Note: the PDK is modified. The flow below ran on IHP SG13G2 with a modified .lib file, in which the cells' delays, pin capacitances and power were randomly rescaled. The results are therefore not those of the original IHP SG13G2. The other PDK files (.lef, .gds, wire RC) are unchanged.

File: config.mk
export PLATFORM = ihp-sg13g2
export DESIGN_NAME = operand_seq
export DESIGN_NICKNAME = d
export VERILOG_FILES = /design/src/rtl/proc_pkg.sv /design/src/rtl/ea_adder.sv /design/src/rtl/operand_seq.sv
export SDC_FILE = /design/constraint.sdc
export NUM_CORES = 1
export LEC_CHECK = 0
export ABC_AREA = 1
export BUFFER_PORTS_ARGS = -buffer_cell sg13g2_buf_4
export CELL_PAD_IN_SITES_DETAIL_PLACEMENT = 2
export CELL_PAD_IN_SITES_GLOBAL_PLACEMENT = 2
export CORE_ASPECT_RATIO = 0.9
export CORE_MARGIN = 17
export CORE_UTILIZATION = 37
export CTS_BUF_LIST = sg13g2_buf_8 sg13g2_buf_16
export CTS_CLUSTER_SIZE = 4
export DETAILED_ROUTE_END_ITERATION = 8
export HOLD_SLACK_MARGIN = 0.15
export LIB_FILES = /design/modified/sg13g2_stdcell_typ_1p20V_25C.lib
export PLACE_DENSITY = 0.86
export SYNTH_ARGS = -nofsm -noshare
export SYNTH_HDL_FRONTEND = slang
export SYNTH_SLANG_ARGS = --single-unit
File: constraint.sdc
create_clock -name clk -period 1.6 [get_ports clk]
set_clock_uncertainty 0.1 [all_clocks]
set_input_delay 0.16 -clock clk [delete_from_list [all_inputs] [get_ports clk]]
set_output_delay 0.16 -clock clk [all_outputs]
set_load 0.02 [all_outputs]
File: src/rtl/proc_pkg.sv
// Shared 6502 core definitions: addressing-mode codes, sequencer state indices,
// default vector addresses and status-register bit positions.
package proc_pkg;

    typedef enum logic [2:0] {
        M_IMP = 3'd0,
        M_IMM = 3'd1,
        M_ZP  = 3'd2,
        M_ZPI = 3'd3,
        M_ABS = 3'd4,
        M_ABI = 3'd5,
        M_IND = 3'd6,
        M_REL = 3'd7
    } mode_t;

    localparam int S_RESET   = 0;
    localparam int S_VEC_LO  = 1;
    localparam int S_VEC_HI  = 2;
    localparam int S_FETCH   = 3;
    localparam int S_DECODE  = 4;
    localparam int S_OPER_HI = 5;
    localparam int S_FIX     = 6;
    localparam int S_IND_LO  = 7;
    localparam int S_IND_HI  = 8;
    localparam int S_DONE    = 9;
    localparam int N_STATES  = 10;

    typedef enum logic [N_STATES-1:0] {
        ST_RESET   = 10'd1 << S_RESET,
        ST_VEC_LO  = 10'd1 << S_VEC_LO,
        ST_VEC_HI  = 10'd1 << S_VEC_HI,
        ST_FETCH   = 10'd1 << S_FETCH,
        ST_DECODE  = 10'd1 << S_DECODE,
        ST_OPER_HI = 10'd1 << S_OPER_HI,
        ST_FIX     = 10'd1 << S_FIX,
        ST_IND_LO  = 10'd1 << S_IND_LO,
        ST_IND_HI  = 10'd1 << S_IND_HI,
        ST_DONE    = 10'd1 << S_DONE
    } state_t;

    localparam logic [15:0] DEF_RESET_VEC = 16'hFFFC;
    localparam logic [15:0] DEF_NMI_VEC   = 16'hFFFA;
    localparam logic [15:0] DEF_IRQ_VEC   = 16'hFFFE;

    localparam int P_C = 0;
    localparam int P_Z = 1;
    localparam int P_I = 2;
    localparam int P_D = 3;
    localparam int P_B = 4;
    localparam int P_V = 6;
    localparam int P_N = 7;

endpackage

File: src/rtl/ea_adder.sv
// Effective-address adder: base + 8-bit index, with low-byte carry and a
// page-wrapped result (zero page when zp_mode, base page otherwise).
module ea_adder (
    input  logic [15:0] base,
    input  logic [7:0]  idx,
    input  logic        zp_mode,
    output logic [15:0] sum,
    output logic        carry,
    output logic [15:0] wrap
);

    logic [8:0] lo_sum;

    assign lo_sum = {1'b0, base[7:0]} + {1'b0, idx};
    assign carry  = lo_sum[8];
    assign sum    = base + {8'h00, idx};
    assign wrap   = zp_mode ? {8'h00, lo_sum[7:0]} : {base[15:8], lo_sum[7:0]};

endmodule

File: src/rtl/operand_seq.sv
// 6502 fetch/operand sequencer: vector fetch, opcode fetch, operand reads and
// effective-address resolution, handing one instruction at a time to execute.
module operand_seq
    import proc_pkg::*;
#(
    parameter logic [15:0] RESET_VEC     = DEF_RESET_VEC,
    parameter logic [15:0] NMI_VEC       = DEF_NMI_VEC,
    parameter logic [15:0] IRQ_VEC       = DEF_IRQ_VEC,
    parameter bit          IND_PAGE_WRAP = 1'b1
) (
    input  logic        clk,
    input  logic        resetn,
    output logic [15:0] address,
    input  logic [7:0]  rd_data,
    input  logic [2:0]  mode,
    input  logic [7:0]  idx_x,
    input  logic [7:0]  idx_y,
    input  logic        irq_n,
    input  logic        irq_mask,
    input  logic        nmi_n,
    input  logic        op_ready,
    output logic [7:0]  opcode,
    output logic [7:0]  operand,
    output logic [15:0] eff_addr,
    output logic        page_cross,
    output logic [15:0] pc,
    output logic        op_valid,
    output logic        int_taken,
    output logic        int_nmi
);

    state_t      state, next_state;
    mode_t       mode_q, cur_mode;
    logic [7:0]  lo_q;
    logic [7:0]  target_lo;
    logic [15:0] fix_addr;
    logic        nmi_prev, nmi_pend;

    logic        nmi_fall, nmi_now, irq_now;
    logic        take_nmi, take_irq;
    logic [7:0]  idx_sel;
    logic [15:0] ea_base, ea_sum, ea_wrap;
    logic        ea_carry;
    logic [15:0] pc_inc;
    logic [15:0] ind_next;

    // The mode input is only trusted while the new opcode is being decoded;
    // later states use the latched copy.
    assign cur_mode = (state == ST_DECODE) ? mode_t'(mode) : mode_q;
    assign idx_sel  = opcode[0] ? idx_y : idx_x;
    assign ea_base  = (state == ST_DECODE) ? {8'h00, rd_data} : {rd_data, lo_q};
    assign pc_inc   = pc + 16'd1;
    assign ind_next = IND_PAGE_WRAP ? {address[15:8], address[7:0] + 8'd1}
                                    : address + 16'd1;

    assign nmi_fall = nmi_prev & ~nmi_n;
    assign nmi_now  = nmi_pend | nmi_fall;
    assign irq_now  = ~irq_n & ~irq_mask;
    assign take_nmi = (state == ST_DONE) & op_ready & nmi_now;
    assign take_irq = (state == ST_DONE) & op_ready & ~nmi_now & irq_now;

    ea_adder u_ea (
        .base    (ea_base),
        .idx     (idx_sel),
        .zp_mode (cur_mode == M_ZPI),
        .sum     (ea_sum),
        .carry   (ea_carry),
        .wrap    (ea_wrap)
    );

    always_ff @(posedge clk) begin
        if (!resetn) begin
            state <= ST_RESET;
        end else begin
            state <= next_state;
        end
    end

    always_comb begin
        next_state = state;
        unique case (state)
            ST_RESET:   next_state = ST_VEC_LO;
            ST_VEC_LO:  next_state = ST_VEC_HI;
            ST_VEC_HI:  next_state = ST_FETCH;
            ST_FETCH:   next_state = ST_DECODE;
            ST_DECODE: begin
                case (cur_mode)
                    M_ABS, M_ABI, M_IND: next_state = ST_OPER_HI;
                    default:             next_state = ST_DONE;
                endcase
            end
            ST_OPER_HI: begin
                case (cur_mode)
                    M_ABI:   next_state = ea_carry ? ST_FIX : ST_DONE;
                    M_IND:   next_state = ST_IND_LO;
                    default: next_state = ST_DONE;
                endcase
            end
            ST_FIX:     next_state = ST_DONE;
            ST_IND_LO:  next_state = ST_IND_HI;
            ST_IND_HI:  next_state = ST_DONE;
            ST_DONE: begin
                if (op_ready) begin
                    next_state = (take_nmi || take_irq) ? ST_VEC_LO : ST_FETCH;
                end
            end
            default:    next_state = ST_RESET;
        endcase
    end

    always_ff @(posedge clk) begin
        if (!resetn) begin
            address    <= RESET_VEC;
            pc         <= 16'h0000;
            opcode     <= 8'hEA;
            operand    <= 8'h00;
            eff_addr   <= 16'h0000;
            page_cross <= 1'b0;
            op_valid   <= 1'b0;
            int_taken  <= 1'b0;
            int_nmi    <= 1'b0;
            nmi_pend   <= 1'b0;
            nmi_prev   <= 1'b1;
            mode_q     <= M_IMP;
            lo_q       <= 8'h00;
            target_lo  <= 8'h00;
            fix_addr   <= 16'h0000;
        end else begin
            int_taken <= 1'b0;
            op_valid  <= (next_state == ST_DONE);
            nmi_prev  <= nmi_n;
            // A fresh edge coinciding with NMI entry survives for the next handshake.
            nmi_pend  <= take_nmi ? (nmi_pend & nmi_fall) : (nmi_pend | nmi_fall);

            unique case (state)
                ST_RESET: address <= RESET_VEC;
                ST_VEC_LO: begin
                    lo_q    <= rd_data;
                    address <= address + 16'd1;
                end
                ST_VEC_HI: begin
                    pc      <= {rd_data, lo_q};
                    address <= {rd_data, lo_q};
                end
                ST_FETCH: begin
                    opcode     <= rd_data;
                    pc         <= pc_inc;
                    address    <= pc_inc;
                    page_cross <= 1'b0;
                end
                ST_DECODE: begin
                    mode_q <= cur_mode;
                    if (cur_mode != M_IMP) begin
                        pc      <= pc_inc;
                        address <= pc_inc;
                    end
                    case (cur_mode)
                        M_IMM, M_REL: begin
                            operand  <= rd_data;
                            eff_addr <= address;
                        end
                        M_ZP:                eff_addr <= {8'h00, rd_data};
                        M_ZPI:               eff_addr <= ea_wrap;
                        M_ABS, M_ABI, M_IND: lo_q <= rd_data;
                        default: ;
                    endcase
                end
                ST_OPER_HI: begin
                    pc <= pc_inc;
                    case (cur_mode)
                        M_ABI: begin
                            address <= pc_inc;
                            if (ea_carry) begin
                                page_cross <= 1'b1;
                                fix_addr   <= ea_sum;
                            end else begin
                                eff_addr <= ea_wrap;
                            end
                        end
                        M_IND: address <= {rd_data, lo_q};
                        default: begin
                            address  <= pc_inc;
                            eff_addr <= {rd_data, lo_q};
                        end
                    endcase
                end
                ST_FIX: eff_addr <= fix_addr;
                ST_IND_LO: begin
                    target_lo <= rd_data;
                    address   <= ind_next;
                end
                ST_IND_HI: begin
                    eff_addr <= {rd_data, target_lo};
                    address  <= pc;
                end
                ST_DONE: begin
                    if (op_ready) begin
                        if (take_nmi) begin
                            address   <= NMI_VEC;
                            int_taken <= 1'b1;
                            int_nmi   <= 1'b1;
                        end else if (take_irq) begin
                            address   <= IRQ_VEC;
                            int_taken <= 1'b1;
                            int_nmi   <= 1'b0;
                        end else begin
                            address <= pc;
                        end
                    end
                end
                default: ;
            endcase
        end
    end

endmodule
File: ihp-sg13g2_excerpts/config.mk
# Some lines of ihp-sg13g2/config.mk
# A value set with ?= is a default, which the design's own settings replace.
export DONT_USE_CELLS += \
sg13g2_lgcp_1 \
sg13g2_sighold \
sg13g2_slgcp_1 \
sg13g2_dfrbp_2
export IO_PLACER_V ?= Metal2
export IO_PLACER_H ?= Metal3
export MIN_ROUTING_LAYER    ?= Metal2
export MAX_ROUTING_LAYER    ?= Metal5
File: ihp-sg13g2_excerpts/tech.lef
# Some lines of ihp-sg13g2/lef/sg13g2_tech.lef
LAYER Metal2
  TYPE ROUTING ;
  DIRECTION VERTICAL ;
  PITCH 0.48 ;
  WIDTH 0.20 ;
END Metal2
LAYER Metal3
  TYPE ROUTING ;
  DIRECTION HORIZONTAL ;
  PITCH 0.42 ;
  WIDTH 0.20 ;
END Metal3
LAYER Metal4
  TYPE ROUTING ;
  DIRECTION VERTICAL ;
  PITCH 0.48 ;
  WIDTH 0.20 ;
END Metal4
LAYER Metal5
  TYPE ROUTING ;
  DIRECTION HORIZONTAL ;
  PITCH 0.42 ;
  WIDTH 0.20 ;
END Metal5
# Some lines of ihp-sg13g2/lef/sg13g2_stdcell.lef
SITE CoreSite
  CLASS CORE ;
  SIZE 0.48 BY 3.78 ;
END CoreSite
File: ihp-sg13g2_excerpts/setRC.tcl
# Some lines of ihp-sg13g2/setRC.tcl
# kohm/um and pF/um, for estimates until the routed wires are extracted.
set_layer_rc -layer Metal2 -resistance 2.53519E-03 -capacitance 1.69121E-04
set_layer_rc -layer Metal3 -resistance 1.54329E-03 -capacitance 1.82832E-04
set_layer_rc -layer Metal4 -resistance 6.31424E-04 -capacitance 1.66454E-04
set_layer_rc -layer Metal5 -resistance 6.84051E-04 -capacitance 8.57431E-05
set_wire_rc -signal -resistance 2.07259E-03 -capacitance 1.73072E-04
set_wire_rc -clock -resistance 2.48603E-03 -capacitance 1.44812E-04
File: ihp-sg13g2_excerpts/modified/cells.lib
/* modified .lib (not the original values) */
/* Excerpt of the modified library that the flow read. Cells: for some kinds of gate, the type with
   the most total area after synthesis of run 1. It also covers part of the worst setup path after
   synthesis of run 1. Delay tables are given for some arcs of that path, cut to the rows and
   columns near its slews and loads. Further tables are examples, with their first few index points
   only. Other cells, attributes and tables are omitted. */
/* /design/modified/sg13g2_stdcell_typ_1p20V_25C.lib (modified) */
library (sg13g2_stdcell_typ_1p20V_25C) {
  delay_model : table_lookup;
  capacitive_load_unit (1,pf);
  leakage_power_unit : "1pW";
  time_unit : "1ns";
  voltage_unit : "1V";
  input_threshold_pct_fall : 50;
  input_threshold_pct_rise : 50;
  nom_voltage : 1.2;
  output_threshold_pct_fall : 50;
  output_threshold_pct_rise : 50;
  slew_lower_threshold_pct_fall : 20;
  slew_lower_threshold_pct_rise : 20;
  slew_upper_threshold_pct_fall : 80;
  slew_upper_threshold_pct_rise : 80;
  power_lut_template (POWER_7x7ds1) {
    variable_1 : input_transition_time;
    variable_2 : total_output_net_capacitance;
  }
  lu_table_template (TIMING_DELAY_7x7ds1) {
    variable_1 : input_net_transition;
    variable_2 : total_output_net_capacitance;
  }
  power_lut_template (passive_POWER_7x1ds1) {
    variable_1 : input_transition_time;
  }
  cell (sg13g2_a21oi_1) {
    area : 9.072;
    cell_leakage_power : 104.174;
    pin (Y) {
      direction : "output";
      function : "!((A1*A2)+B1)";
      max_capacitance : 0.3;
      timing () {
        related_pin : "A1";
        timing_sense : negative_unate;
        timing_type : combinational;
        cell_rise (TIMING_DELAY_7x7ds1) {
          index_1 ("0.0186, 0.0966");
          index_2 ("0.001, 0.0234");
          values ( \
            "0.0281461, 0.107222", \
            "0.0435887, 0.126697" \
          );
        }
      }
      internal_power () {
        related_pin : "B1";
        rise_power (POWER_7x7ds1) {
          index_1 ("0.0186, 0.0966, 0.174");
          index_2 ("0.001, 0.0234");
          values ( \
            "0.00207249, 0.002486", \
            "0.00201756, 0.00225601", \
            "0.00215988, 0.00218527" \
          );
        }
      }
    }
    pin (A1) {
      direction : "input";
      capacitance : 0.00421949;
      rise_capacitance : 0.00418029;
      fall_capacitance : 0.00425869;
    }
    pin (A2) {
      direction : "input";
      capacitance : 0.00426929;
      rise_capacitance : 0.00433415;
      fall_capacitance : 0.00420442;
    }
    pin (B1) {
      direction : "input";
      capacitance : 0.00402961;
      rise_capacitance : 0.00412832;
      fall_capacitance : 0.00393091;
    }
  }
  cell (sg13g2_and2_1) {
    area : 9.072;
    cell_leakage_power : 108.712;
    pin (X) {
      direction : "output";
      function : "(A*B)";
      max_capacitance : 0.3;
      timing () {
        related_pin : "A";
        timing_sense : positive_unate;
        timing_type : combinational;
        cell_rise (TIMING_DELAY_7x7ds1) {
          index_1 ("0.0186, 0.0966");
          index_2 ("0.001, 0.0234, 0.039");
          values ( \
            "0.0344747, 0.0702426, 0.0929682", \
            "0.0512133, 0.0874874, 0.110173" \
          );
        }
      }
    }
    pin (A) {
      direction : "input";
      capacitance : 0.00312735;
      rise_capacitance : 0.00312958;
      fall_capacitance : 0.00312511;
    }
    pin (B) {
      direction : "input";
      capacitance : 0.00311943;
      rise_capacitance : 0.00318508;
      fall_capacitance : 0.00305377;
    }
  }
  cell (sg13g2_buf_1) {
    area : 7.2576;
    cell_leakage_power : 79.4282;
    pin (X) {
      direction : "output";
      function : "A";
      max_capacitance : 0.3;
    }
    pin (A) {
      direction : "input";
      capacitance : 0.00244446;
      rise_capacitance : 0.00247615;
      fall_capacitance : 0.00241277;
    }
  }
  cell (sg13g2_buf_2) {
    area : 9.072;
    pin (X) {
      direction : "output";
      function : "A";
      max_capacitance : 0.6;
      timing () {
        related_pin : "A";
        timing_sense : positive_unate;
        timing_type : combinational;
        cell_rise (TIMING_DELAY_7x7ds1) {
          index_1 ("0.0186, 0.0966");
          index_2 ("0.001, 0.0468");
          values ( \
            "0.0532649, 0.119892", \
            "0.088833, 0.156487" \
          );
        }
      }
    }
    pin (A) {
      direction : "input";
      capacitance : 0.0028288;
      rise_capacitance : 0.00287604;
      fall_capacitance : 0.00278156;
    }
  }
  cell (sg13g2_dfrbpq_1) {
    area : 48.9888;
    cell_leakage_power : 306.31;
    pin (Q) {
      direction : "output";
      function : "IQ";
      max_capacitance : 0.3;
      timing () {
        related_pin : "CLK";
        timing_sense : non_unate;
        timing_type : rising_edge;
        cell_fall (TIMING_DELAY_7x7ds1) {
          index_1 ("0.0186, 0.0966");
          index_2 ("0.001, 0.0234, 0.039");
          values ( \
            "0.126514, 0.171477, 0.199859", \
            "0.157353, 0.202419, 0.230914" \
          );
        }
      }
    }
    pin (CLK) {
      direction : "input";
      capacitance : 0.00268659;
      rise_capacitance : 0.00288027;
      fall_capacitance : 0.00246063;
      internal_power () {
        rise_power (passive_POWER_7x1ds1) {
          index_1 ("0.0186, 0.0966");
          values ( \
            "0.00706995, 0.00682272" \
          );
        }
      }
    }
    pin (D) {
      direction : "input";
      capacitance : 0.00137703;
      rise_capacitance : 0.00136724;
      fall_capacitance : 0.00138683;
    }
    pin (RESET_B) {
      direction : "input";
      capacitance : 0.00493406;
      rise_capacitance : 0.00494369;
      fall_capacitance : 0.00492603;
    }
    ff (IQ,IQN) {
      clear : "RESET_B'";
      clocked_on : "CLK";
      next_state : "D";
    }
  }
  cell (sg13g2_inv_1) {
    area : 5.4432;
    cell_leakage_power : 48.5125;
    pin (Y) {
      direction : "output";
      function : "!(A)";
      max_capacitance : 0.3;
      timing () {
        related_pin : "A";
        timing_sense : negative_unate;
        timing_type : combinational;
        cell_rise (TIMING_DELAY_7x7ds1) {
          index_1 ("0.0186, 0.0966");
          index_2 ("0.001, 0.0234");
          values ( \
            "0.0127501, 0.0526361", \
            "0.0246967, 0.078975" \
          );
        }
      }
    }
    pin (A) {
      direction : "input";
      capacitance : 0.0030395;
      rise_capacitance : 0.00309435;
      fall_capacitance : 0.00298465;
    }
  }
  cell (sg13g2_nand2_1) {
    area : 7.2576;
    cell_leakage_power : 59.3093;
    pin (Y) {
      direction : "output";
      function : "!(A*B)";
      max_capacitance : 0.3;
    }
    pin (A) {
      direction : "input";
      capacitance : 0.00277049;
      rise_capacitance : 0.00281053;
      fall_capacitance : 0.00273045;
    }
    pin (B) {
      direction : "input";
      capacitance : 0.002859;
      rise_capacitance : 0.00297219;
      fall_capacitance : 0.00274579;
    }
  }
  cell (sg13g2_nand3_1) {
    area : 9.072;
    pin (Y) {
      direction : "output";
      function : "!(A*B*C)";
      max_capacitance : 0.3;
      timing () {
        related_pin : "B";
        timing_sense : negative_unate;
        timing_type : combinational;
        cell_fall (TIMING_DELAY_7x7ds1) {
          index_1 ("0.0186, 0.0966");
          index_2 ("0.001, 0.0234, 0.039");
          values ( \
            "0.0357209, 0.126391, 0.188701", \
            "0.0531316, 0.149454, 0.212078" \
          );
        }
      }
    }
    pin (A) {
      direction : "input";
      capacitance : 0.00276458;
      rise_capacitance : 0.00279911;
      fall_capacitance : 0.00273005;
    }
    pin (B) {
      direction : "input";
      capacitance : 0.00288911;
      rise_capacitance : 0.00299031;
      fall_capacitance : 0.00278791;
    }
    pin (C) {
      direction : "input";
      capacitance : 0.00286;
      rise_capacitance : 0.00297624;
      fall_capacitance : 0.00274377;
    }
  }
  cell (sg13g2_nor2_1) {
    area : 7.2576;
    cell_leakage_power : 58.8757;
    pin (Y) {
      direction : "output";
      function : "!(A+B)";
      max_capacitance : 0.3;
      timing () {
        related_pin : "B";
        timing_sense : negative_unate;
        timing_type : combinational;
        cell_rise (TIMING_DELAY_7x7ds1) {
          index_1 ("0.0186, 0.0966");
          index_2 ("0.001, 0.0234");
          values ( \
            "0.030836, 0.146059", \
            "0.0507369, 0.176774" \
          );
        }
      }
    }
    pin (A) {
      direction : "input";
      capacitance : 0.00294946;
      rise_capacitance : 0.00292181;
      fall_capacitance : 0.0029771;
    }
    pin (B) {
      direction : "input";
      capacitance : 0.00283149;
      rise_capacitance : 0.00290299;
      fall_capacitance : 0.00275998;
    }
  }
  cell (sg13g2_o21ai_1) {
    area : 9.072;
    cell_leakage_power : 69.652;
    pin (Y) {
      direction : "output";
      function : "!((A1+A2)*B1)";
      max_capacitance : 0.3;
      timing () {
        related_pin : "A2";
        timing_sense : negative_unate;
        timing_type : combinational;
        cell_rise (TIMING_DELAY_7x7ds1) {
          index_1 ("0.0186, 0.0966");
          index_2 ("0.001, 0.0234");
          values ( \
            "0.0380145, 0.140637", \
            "0.0571333, 0.163795" \
          );
        }
      }
      internal_power () {
        related_pin : "B1";
        rise_power (POWER_7x7ds1) {
          index_1 ("0.0186, 0.0966, 0.174");
          index_2 ("0.001, 0.0234");
          values ( \
            "0.00131187, 0.00170969", \
            "0.00119306, 0.00152686", \
            "0.00130792, 0.0014148" \
          );
        }
      }
    }
    pin (A1) {
      direction : "input";
      capacitance : 0.00343898;
      rise_capacitance : 0.00353346;
      fall_capacitance : 0.0033445;
    }
    pin (A2) {
      direction : "input";
      capacitance : 0.00340741;
      rise_capacitance : 0.00359809;
      fall_capacitance : 0.00321673;
    }
    pin (B1) {
      direction : "input";
      capacitance : 0.00327382;
      rise_capacitance : 0.00336561;
      fall_capacitance : 0.00318203;
    }
  }
  cell (sg13g2_or2_1) {
    area : 9.072;
    cell_leakage_power : 116.044;
    pin (X) {
      direction : "output";
      function : "(A+B)";
      max_capacitance : 0.3;
      timing () {
        related_pin : "A";
        timing_sense : positive_unate;
        timing_type : combinational;
        cell_rise (TIMING_DELAY_7x7ds1) {
          index_1 ("0.0186, 0.0966, 0.174");
          index_2 ("0.001, 0.0234, 0.039");
          values ( \
            "0.0366384, 0.0795216, 0.107753", \
            "0.0607948, 0.104018, 0.132284", \
            "0.0763731, 0.120162, 0.148401" \
          );
        }
      }
    }
    pin (A) {
      direction : "input";
      capacitance : 0.00246875;
      rise_capacitance : 0.0024593;
      fall_capacitance : 0.00247819;
    }
    pin (B) {
      direction : "input";
      capacitance : 0.00229712;
      rise_capacitance : 0.00234896;
      fall_capacitance : 0.00224527;
    }
  }
  cell (sg13g2_tiehi) {
    area : 7.2576;
    cell_leakage_power : 51.0982;
    pin (L_HI) {
      direction : "output";
      function : "1";
    }
  }
  cell (sg13g2_xnor2_1) {
    area : 14.5152;
    cell_leakage_power : 126.599;
    pin (Y) {
      direction : "output";
      function : "!(A^B)";
      max_capacitance : 0.3;
      timing () {
        related_pin : "A";
        timing_sense : non_unate;
        timing_type : combinational;
        cell_rise (TIMING_DELAY_7x7ds1) {
          index_1 ("0.0186, 0.0966, 0.174");
          index_2 ("0.001, 0.0234, 0.039");
          values ( \
            "0.0533082, 0.182687, 0.27082", \
            "0.080299, 0.214211, 0.302701", \
            "0.0970663, 0.24144, 0.330694" \
          );
        }
      }
    }
    pin (A) {
      direction : "input";
      capacitance : 0.0059591;
      rise_capacitance : 0.00599428;
      fall_capacitance : 0.00592392;
    }
    pin (B) {
      direction : "input";
      capacitance : 0.00539361;
      rise_capacitance : 0.00541619;
      fall_capacitance : 0.00537103;
    }
  }
}
The following results are with the modified .lib, not the original.
---- Cells and area after synthesis of run 1, for the excerpt's cell types ----
cells by type
  cell              count  total area (sq um)
  dfrbpq_1          114    5584.7
  o21ai_1           148    1342.7
  a21oi_1           124    1124.9
  nand2_1           106    769.3
  nor2_1            73     529.8
  inv_1             95     517.1
  nand3_1           31     281.2
  buf_1             34     246.8
  xnor2_1           17     246.8
  and2_1            18     163.3
  buf_2             12     108.9
  or2_1             2      18.1
  tiehi             1      7.3
  other types (21)  153    1855.5
  total             928    12796.3

---- Cell delays on the worst setup path before layout of run 1 ----
OpenSTA, ideal clock, no wires.
launch
  kind .................................... register -> register
  clock arrival at the launching flip-flop .. 0.0000 ns
arc by arc
  cell      timing arc  edges         input transition (ns)  output load (pF)  cell delay (ns)  output arrival (ns)
  dfrbpq_1  CLK to Q    rise to fall  0.0000                 0.0316            0.1790           0.1790
  nor2_1    B to Y      fall to rise  0.0846                 0.0092            0.0933           0.2723
  and2_1    A to X      rise to rise  0.0896                 0.0119            0.0674           0.3397
  nand3_1   B to Y      rise to fall  0.0324                 0.0038            0.0504           0.3901
  buf_4     A to X      fall to fall  0.0454                 0.0285            0.0897           0.4798
  buf_8     A to X      fall to fall  0.0353                 0.0352            0.0789           0.5588
  buf_8     A to X      fall to fall  0.0277                 0.0340            0.0751           0.6339
  o21ai_1   A2 to Y     fall to rise  0.0271                 0.0029            0.0487           0.6826
  buf_2     A to X      rise to rise  0.0432                 0.0204            0.0928           0.7754
  nor3_2    A to Y      rise to fall  0.0507                 0.0089            0.0430           0.8185
  inv_1     A to Y      fall to rise  0.0308                 0.0086            0.0288           0.8473
  nor2_2    B to Y      rise to fall  0.0277                 0.0136            0.0339           0.8812
  nor2_1    B to Y      fall to rise  0.0375                 0.0119            0.0932           0.9744
  inv_2     A to Y      rise to fall  0.1021                 0.0215            0.0452           1.0195
  buf_8     A to X      fall to fall  0.0325                 0.0357            0.0778           1.0974
  a221oi_1  B2 to Y     fall to rise  0.0278                 0.0028            0.0761           1.1734
  nand3_1   A to Y      rise to fall  0.0635                 0.0043            0.0532           1.2266
  a21oi_1   A1 to Y     fall to rise  0.0449                 0.0034            0.0418           1.2685
  o21ai_1   B1 to Y     rise to fall  0.0427                 0.0014            0.0252           1.2936
end of the path
  data arrival time ....................... 1.2936 ns
  data required time ...................... 1.4034 ns
  path slack .............................. 0.1098 ns

The following results are with the modified .lib, not the original.
==> reports/results.txt, run 1 <==
Outcome - finished with violations
Failing checks - fanout limit, setup timing
Cell mode on critical path - buf_1
Die ar. - 48400 um^2
Combinational share of power - 15.8%
DP Wirelength - 33400 um
Post-Synthesis Cell Area - 12800 um^2
First-pass GRT wire length - 79900 um
Rel. slew slack - 85.7%
Post-synthesis cell type count - 34
Post-synth top area share - 43.6%
Final Hold Fails - 0
Initial Util - 37.7%
Sw power - 2.50 mW
Worst hold path type - flop to flop
Post-synthesis compound-gate area fraction - 24.3%
Area Overhead vs Synth - 52.8%
Total GRT Usage - 15.0%
Share of power burned in the clock network - 47.6%
Most area-hungry cell type in the Yosys netlist - dfrbpq_1
Dominant synthesized flop cell - dfrbpq_1
Final Power - 7.31 mW
Mean Syn Cell Area - 13.8 um^2
Top cell family by delay on the critical path - simple AND/OR/NAND/NOR gates
Fin cells - 1454
Critical path, cell by cell - inv_2, nand2_2, nor2_2, nand3_1, buf_8, buf_1, o21ai_1, nor2_2, inv_1, nand3_1, buf_1, buf_1, buf_1, buf_1, nand2_1, xnor2_1, nor2_1, a21oi_1, o21ai_1, nor2_2, a21oi_1
Sequential area share after synthesis - 43.6%
Sw Ratio - 34.3%
Reg2reg path depth - 21
Slew Limit Fails - 0
Lkg Pwr - 860 nW
Dpl ws - -58.9 ps
Final wirelength - 67500 um
Final Util - 57.6%
WP data arrival - 2160 ps
Crit path buf inv count - 8
ANT cells - 0
Initial antenna violation count - 0
Rows - 46
Share of cells above drive strength 1 - 22.7%
Clock tree buffer depth - 3
Number of global-route vias before repair - 9108
Stages on worst setup path - 21
Required time worst endpoint - 1780 ps
Pint - 4.80 mW
Total CTS buffers - 49
Setup-failing EPs final - 83
Top post-synthesis cells by area - dfrbpq_1, o21ai_1, a21oi_1
Worst-path fanout max - 7
Crit start category - flop
CP Launch Point - state[0]
Synth Register Bits - 114
Nets - 1475
Number of max-fanout violations in the final report - 1
Port Buffers - 100
Vias per inst - 7.06
Tap cell count - 0
Crit-path max cell delay - 170 ps
Highest clock rate - 504 MHz
Via count - 10.3k
Post-DRT Antenna Nets - 0
Simple-gate share of the synthesized area - 20.6%
Final worst setup slack - -385 ps
Die width - 230 um
CTS tree - done
Mux share of post-synthesis cell area - 0%
Die Y - 210 um
Worst-skew pair later-pin latency - 380 ps
Sequential power share - 36.6%
CP max stage cell - dfrbpq_2
Setup TNS - -17820 ps
Clk slew on worst S/H paths - 30 ps
Largest net degree at the start of global routing - 17
Xor and xnor area share after synthesis - 2.16%
Wire per inst - 46.5 um
DR pass1 iterations - 5
Worst setup endpoint - eff_addr[4]
Global route total overflow - 0
IO Pins - 101
RR Startpoint - state[0]
Synthesized netlist cell count - 928
Period minus WS final - 1980 ps
Root Buffer Master - buf_8
Core ar. - 34000 um^2
Max-cap violations - 0
Clock sinks - 114
# DRC - 0
Crit path capture type - flop
RD Place Congestion - 0.515
R2r setup slk - -380 ps
Least-Margin Pin Slew - 358 ps
FF-to-FF End - eff_addr[4]
Placed insts - 1213
Yosys warns - 1
Largest family of logic cells by synthesized area - compound AO/OA/AOI/OAI gates
Htree depth - 5
PwrDens - 374 nW/um^2
Peak VDD IR - 14200 uV
RSZ-0062 raised after global routing - yes
Period utilization - 124%
Critical path class - flop to flop
1st-iter DRT viols - 1171
-- metrics by stage --
step                      hold slack [ps]  cell area [um^2]
after CTS                             150             18400
after global routing                  170             19600
after global placement                114             15600
final                                 143             19600
after detailed placement              120             15600
after floorplan                       105             13600
-- how the worst min path moves through the flow --
stage / start / end / slack [ps] / depth (start not counted)
2_1_floorplan: fix_addr[1] / fix_addr[1] / 100 / 2
3_3_place_gp: fix_addr[1] / fix_addr[1] / 110 / 2
3_5_place_dp: fix_addr[1] / fix_addr[1] / 120 / 2
4_1_cts: int_nmi / int_nmi / 150 / 2
5_1_grt: int_nmi / int_nmi / 170 / 2
6_report: int_nmi / int_nmi / 140 / 2
-- cell families after synthesis --
kind of cell | count (synthesis)
and+or+nand+nor | 311
DFF | 114
buffers and inverters | 161
other | 1
AOI/OAI and AO/OA | 322
xor gates and xnor gates | 19
-- cells in the final DEF (no fill, tap or decap), types with 21 or more instances in the layout --
| master | instances |
|---|---|
| nand3_1 | 31 |
| nand2_2 | 29 |
| tiehi | 114 |
| buf_8 | 50 |
| inv_1 | 101 |
| nand2_1 | 88 |
| nor2_2 | 32 |
| a221oi_1 | 21 |
| dfrbpq_1 | 106 |
| a21oi_1 | 111 |
| nor2_1 | 54 |
| buf_2 | 35 |
| o21ai_1 | 148 |
| buf_1 | 195 |
| buf_4 | 108 |
| dlygate4sd3_1 | 48 |
-- registers in the layout, summed over array words and instances, names as in the netlist --
| name | flops |
|---|---|
| address | 16 |
| eff_addr | 16 |
| fix_addr | 16 |
| int_nmi | 1 |
| int_taken | 1 |
| lo_q | 8 |
| mode_q | 3 |
| nmi_pend | 1 |
| nmi_prev | 1 |
| opcode | 8 |
| operand | 8 |
| page_cross | 1 |
| pc | 16 |
| state | 10 |
| target_lo | 8 |
-- repair_timing --
item	4_1_cts	5_1_grt
setup buffers	30	101
hold buffers	49	0
pin swaps	15	53
setup endpoints to repair	49	76
gates resized for setup	36	100
endpoints found under the hold margin	92	0
-- power by group through the flow --
stage,clock network (mW),registers (mW),logic [mW]
final,3.48,2.67,1.16
after global routing,3.58,2.67,1.22
after CTS,3.28,2.65,0.935
after detailed placement,0,2.66,0.837
after global placement,0,2.66,0.814
after floorplan,0,2.66,0.443
-- cells in the mapped netlist, types with 7 or more instances --
cell,number
nand2_1,106
nand3_1,31
nand2b_1,12
a221oi_1,21
nand4_1,10
xnor2_1,17
nor2_2,13
buf_2,12
o21ai_1,148
nor4_1,7
buf_1,34
nor2_1,73
nand2_2,11
inv_1,95
nor3_1,12
a21o_1,12
a21oi_1,124
and2_1,18
dfrbpq_1,114
a22oi_1,17
-- worst reg2reg max path: cells and delay by family (launching register included) --
family	cells	stage delay, ps
AOI/OAI and AO/OA	4	310
DFF	1	170
and+or+nand+nor	8	580
buffers and inverters	8	560
xor gates and xnor gates	1	150
-- area by class of cell --
type / count / area [um^2]
multi-input combinational: 652 / 6300
inverter: 105 / 633
sequential: 114 / 5600
tie: 114 / 827
clock buffer: 49 / 1500
clock inverter: 14 / 76.2
fill: 2116 / 14400
timing repair buffer: 406 / 4620
-- routing by layer --
layer   GRT usage (%)  up-vias  routed length (um)
Metal1              -     4177                   -
Metal2           38.4     5235               33800
Metal3           21.4      840               25600
Metal4           2.02       17                8020
Metal5              0        -                 172
Power figures use the tool's default switching activity.
==> inputs of run 2 (changes only) <==
--- a/config.mk
+++ b/config.mk
@@ -9,11 +9,10 @@
 export BUFFER_PORTS_ARGS = -buffer_cell sg13g2_buf_4
 export CELL_PAD_IN_SITES_DETAIL_PLACEMENT = 2
 export CELL_PAD_IN_SITES_GLOBAL_PLACEMENT = 2
-export CORE_ASPECT_RATIO = 0.9
+export CORE_ASPECT_RATIO = 0.75
 export CORE_MARGIN = 17
 export CORE_UTILIZATION = 37
 export CTS_BUF_LIST = sg13g2_buf_8 sg13g2_buf_16
-export CTS_CLUSTER_SIZE = 4
 export DETAILED_ROUTE_END_ITERATION = 8
 export HOLD_SLACK_MARGIN = 0.15
 export LIB_FILES = /design/modified/sg13g2_stdcell_typ_1p20V_25C.lib
==> constraint.sdc (replaced) <==
create_clock -name clk -period 1.6 [get_ports clk]
set_clock_uncertainty 0.1 [all_clocks]
set_input_delay 0.08 -clock clk [delete_from_list [all_inputs] [get_ports clk]]
set_output_delay 0.08 -clock clk [all_outputs]
set_load 0.02 [all_outputs]
The following results are with the modified .lib, not the original.
==> reports/results.txt, run 2 (synthesized netlist as in run 1, its figures left out) <==
Die width - 249 um (was 230 um)
Die Y - 195 um (was 210 um)
Die ar. - 48500 um^2 (was 48400 um^2)
Tap cell count - 0 (unchanged)
Failing checks - hold timing, fanout limit, setup timing (was fanout limit, setup timing)
Rows - 42 (was 46)
Clock sinks - 114 (unchanged)
Port Buffers - 100 (unchanged)
Total CTS buffers - 49 (unchanged)
Leading cell type in the layout, fill and taps excluded - buf_1 (unchanged)
# DRC - 0 (unchanged)
Highest clock rate - 560 MHz (was 504 MHz)
Setup TNS - -6180 ps (was -17820 ps)
Required time worst endpoint - 1780 ps (about the same)
Worst hold path type - primary input to flop (was flop to flop)
Hold Buf Count CTS - 53 (was 49)
PwrDens - 372 nW/um^2 (was 374 nW/um^2)
Worst-path fanout max - 7 (unchanged)
RR Startpoint - state[5] (was state[0])
Number of max-fanout violations in the final report - 1 (unchanged)
Root Buffer Master - buf_8 (unchanged)
Worst-skew pair later-pin latency - 380 ps (about the same)
Rel. slew slack - 86.4% (was 85.7%)
Area Overhead vs Synth - 49.7% (was 52.8%)
Hold path startpoint - rd_data[3] (was int_nmi)
Min Hold Slack - -190 ps (was 143 ps)
Period minus WS final - 1780 ps (was 1980 ps)
Period utilization - 112% (was 124%)
Final Hold Fails - 6 (was 0)
Initial antenna violation count - 0 (unchanged)
RSZ-0062 raised after global routing - yes (unchanged)
IO Pins - 101 (unchanged)
Setup-failing EPs final - 58 (was 83)
Crit start category - flop (unchanged)
Detail Route Metal4 WL - 4010 um (was 8020 um)
Clk slew on worst S/H paths - 30 ps (about the same)
Placed insts - 1211 (was 1213)
ANT cells - 0 (unchanged)
RD Place Congestion - 0.495 (was 0.515)
WP data arrival - 1960 ps (was 2160 ps)
DP Wirelength - 32900 um (was 33400 um)
Hold path depth - 3 (was 2)
Core ar. - 34000 um^2 (about the same)
FF-to-FF End - address[12] (was eff_addr[4])
Final worst setup slack - -185 ps (was -385 ps)
Metal3 Wirelength - 22900 um (was 25600 um)
Number of global-route vias before repair - 8708 (was 9108)
Lkg Pwr - 874 nW (was 860 nW)
Post-DRT Antenna Nets - 0 (unchanged)
Leading cell types in the layout, fill and taps excluded - buf_1, o21ai_1, a21oi_1 (was buf_1, o21ai_1, tiehi)
Nets - 1426 (was 1475)
Vias per inst - 6.58 (was 7.06)
Outcome - finished with violations (unchanged)
Htree depth - 5 (unchanged)
Clock tree buffer depth - 3 (unchanged)
Total GRT Usage - 12.6% (was 15.0%)
Initial Util - 37.7% (about the same)
Global route total overflow - 0 (unchanged)
Crit path capture type - flop (unchanged)
Slew Limit Fails - 0 (unchanged)
Fill cells - 2135 (was 2116)
Hold endpoint - lo_q[3] (was int_nmi)
Largest net degree at the start of global routing - 17 (unchanged)
Metal2 WL - 29400 um (was 33800 um)
R2r setup slk - -180 ps (was -380 ps)
CTS tree - done (unchanged)
Fin cells - 1405 (was 1454)
Peak VDD IR - 33400 uV (was 14200 uV)
Final Power - 7.13 mW (was 7.31 mW)
Least-Margin Pin Slew - 340 ps (was 358 ps)
DR pass1 iterations - 5 (unchanged)
Via count - 9243 (was 10.3k)
Share of cells above drive strength 1 - 22.3% (was 22.7%)
First-pass GRT wire length - 68800 um (was 79900 um)
Wire per inst - 40.1 um (was 46.5 um)
Max-cap violations - 0 (unchanged)
Reg2reg path depth - 16 (was 21)
Critical path class - flop to flop (unchanged)
Final wirelength - 56400 um (was 67500 um)
1st-iter DRT viols - 785 (was 1171)
==> run 2: cell type report <==
type                    count  area, um^2  share of cell area, %
clock buffers              49        1500                   7.85
multi-input cells         652        6240                   32.6
repair buffers            357        4280                   22.3
clock inverters            14        76.2                  0.398
tie cells                 114         827                   4.32
inverters                 105         630                   3.29
flip-flops and latches    114        5600                   29.2
==> run 2: worst max-delay path by stage <==
stage / start / to / slack, ps / cells after the start
after global placement: state[1] / fix_addr[14] / -30 / 20
after CTS: state[0] / fix_addr[14] / -3 / 21
after detailed placement: state[1] / eff_addr[4] / -80 / 22
after global routing: state[0] / fix_addr[15] / -340 / 22
after floorplan: state[9] / address[12] / 110 / 18
final: state[5] / address[12] / -180 / 16
==> run 2: worst max-delay path, stage by stage, from the launching register on <==
cell and delay (ps):
dfrbpq_1 200, inv_1 70, and2_1 60, nand3_1 50, buf_1 150, nor2_1 80, a21oi_1 120, inv_1 70
nor3_2 130, buf_1 120, o21ai_1 90, buf_8 110, buf_8 80, nand2_1 40, nand3_1 80, a21oi_1 70
o21ai_1 60
==> run 2: where the power goes <==
group | internal [mW] | total [mW] | switching, mW
logic | 0.319 | 1.09 | 0.769
clock network | 1.95 | 3.38 | 1.43
registers | 2.54 | 2.66 | 0.127
==> run 2: timing repair <==
action / in CTS / in global routing
endpoints found under the hold margin: 110 / 9
resized for setup: 19 / 90
setup buffers: 16 / 64
pin swaps: 9 / 53
setup endpoints to repair: 43 / 73
==> run 2: per-stage QoR <==
step / util, % / worst slack [ps] / instance area, um^2
after floorplan: - / 110 / 13600
after global placement: 46.0 / -33.6 / 15600
after detailed placement: 46.0 / -79.7 / 15600
after CTS: 53.7 / -2.80 / 18200
after global routing: 56.4 / -344 / 19200
final: 56.4 / -185 / 19200
==> run 2: routing by layer <==
metal   global-route usage (%)  share of wire, %
Metal4                   0.549               7.1
Metal2                    30.5                52
Metal3                    20.2                41
Metal5                       0              0.19
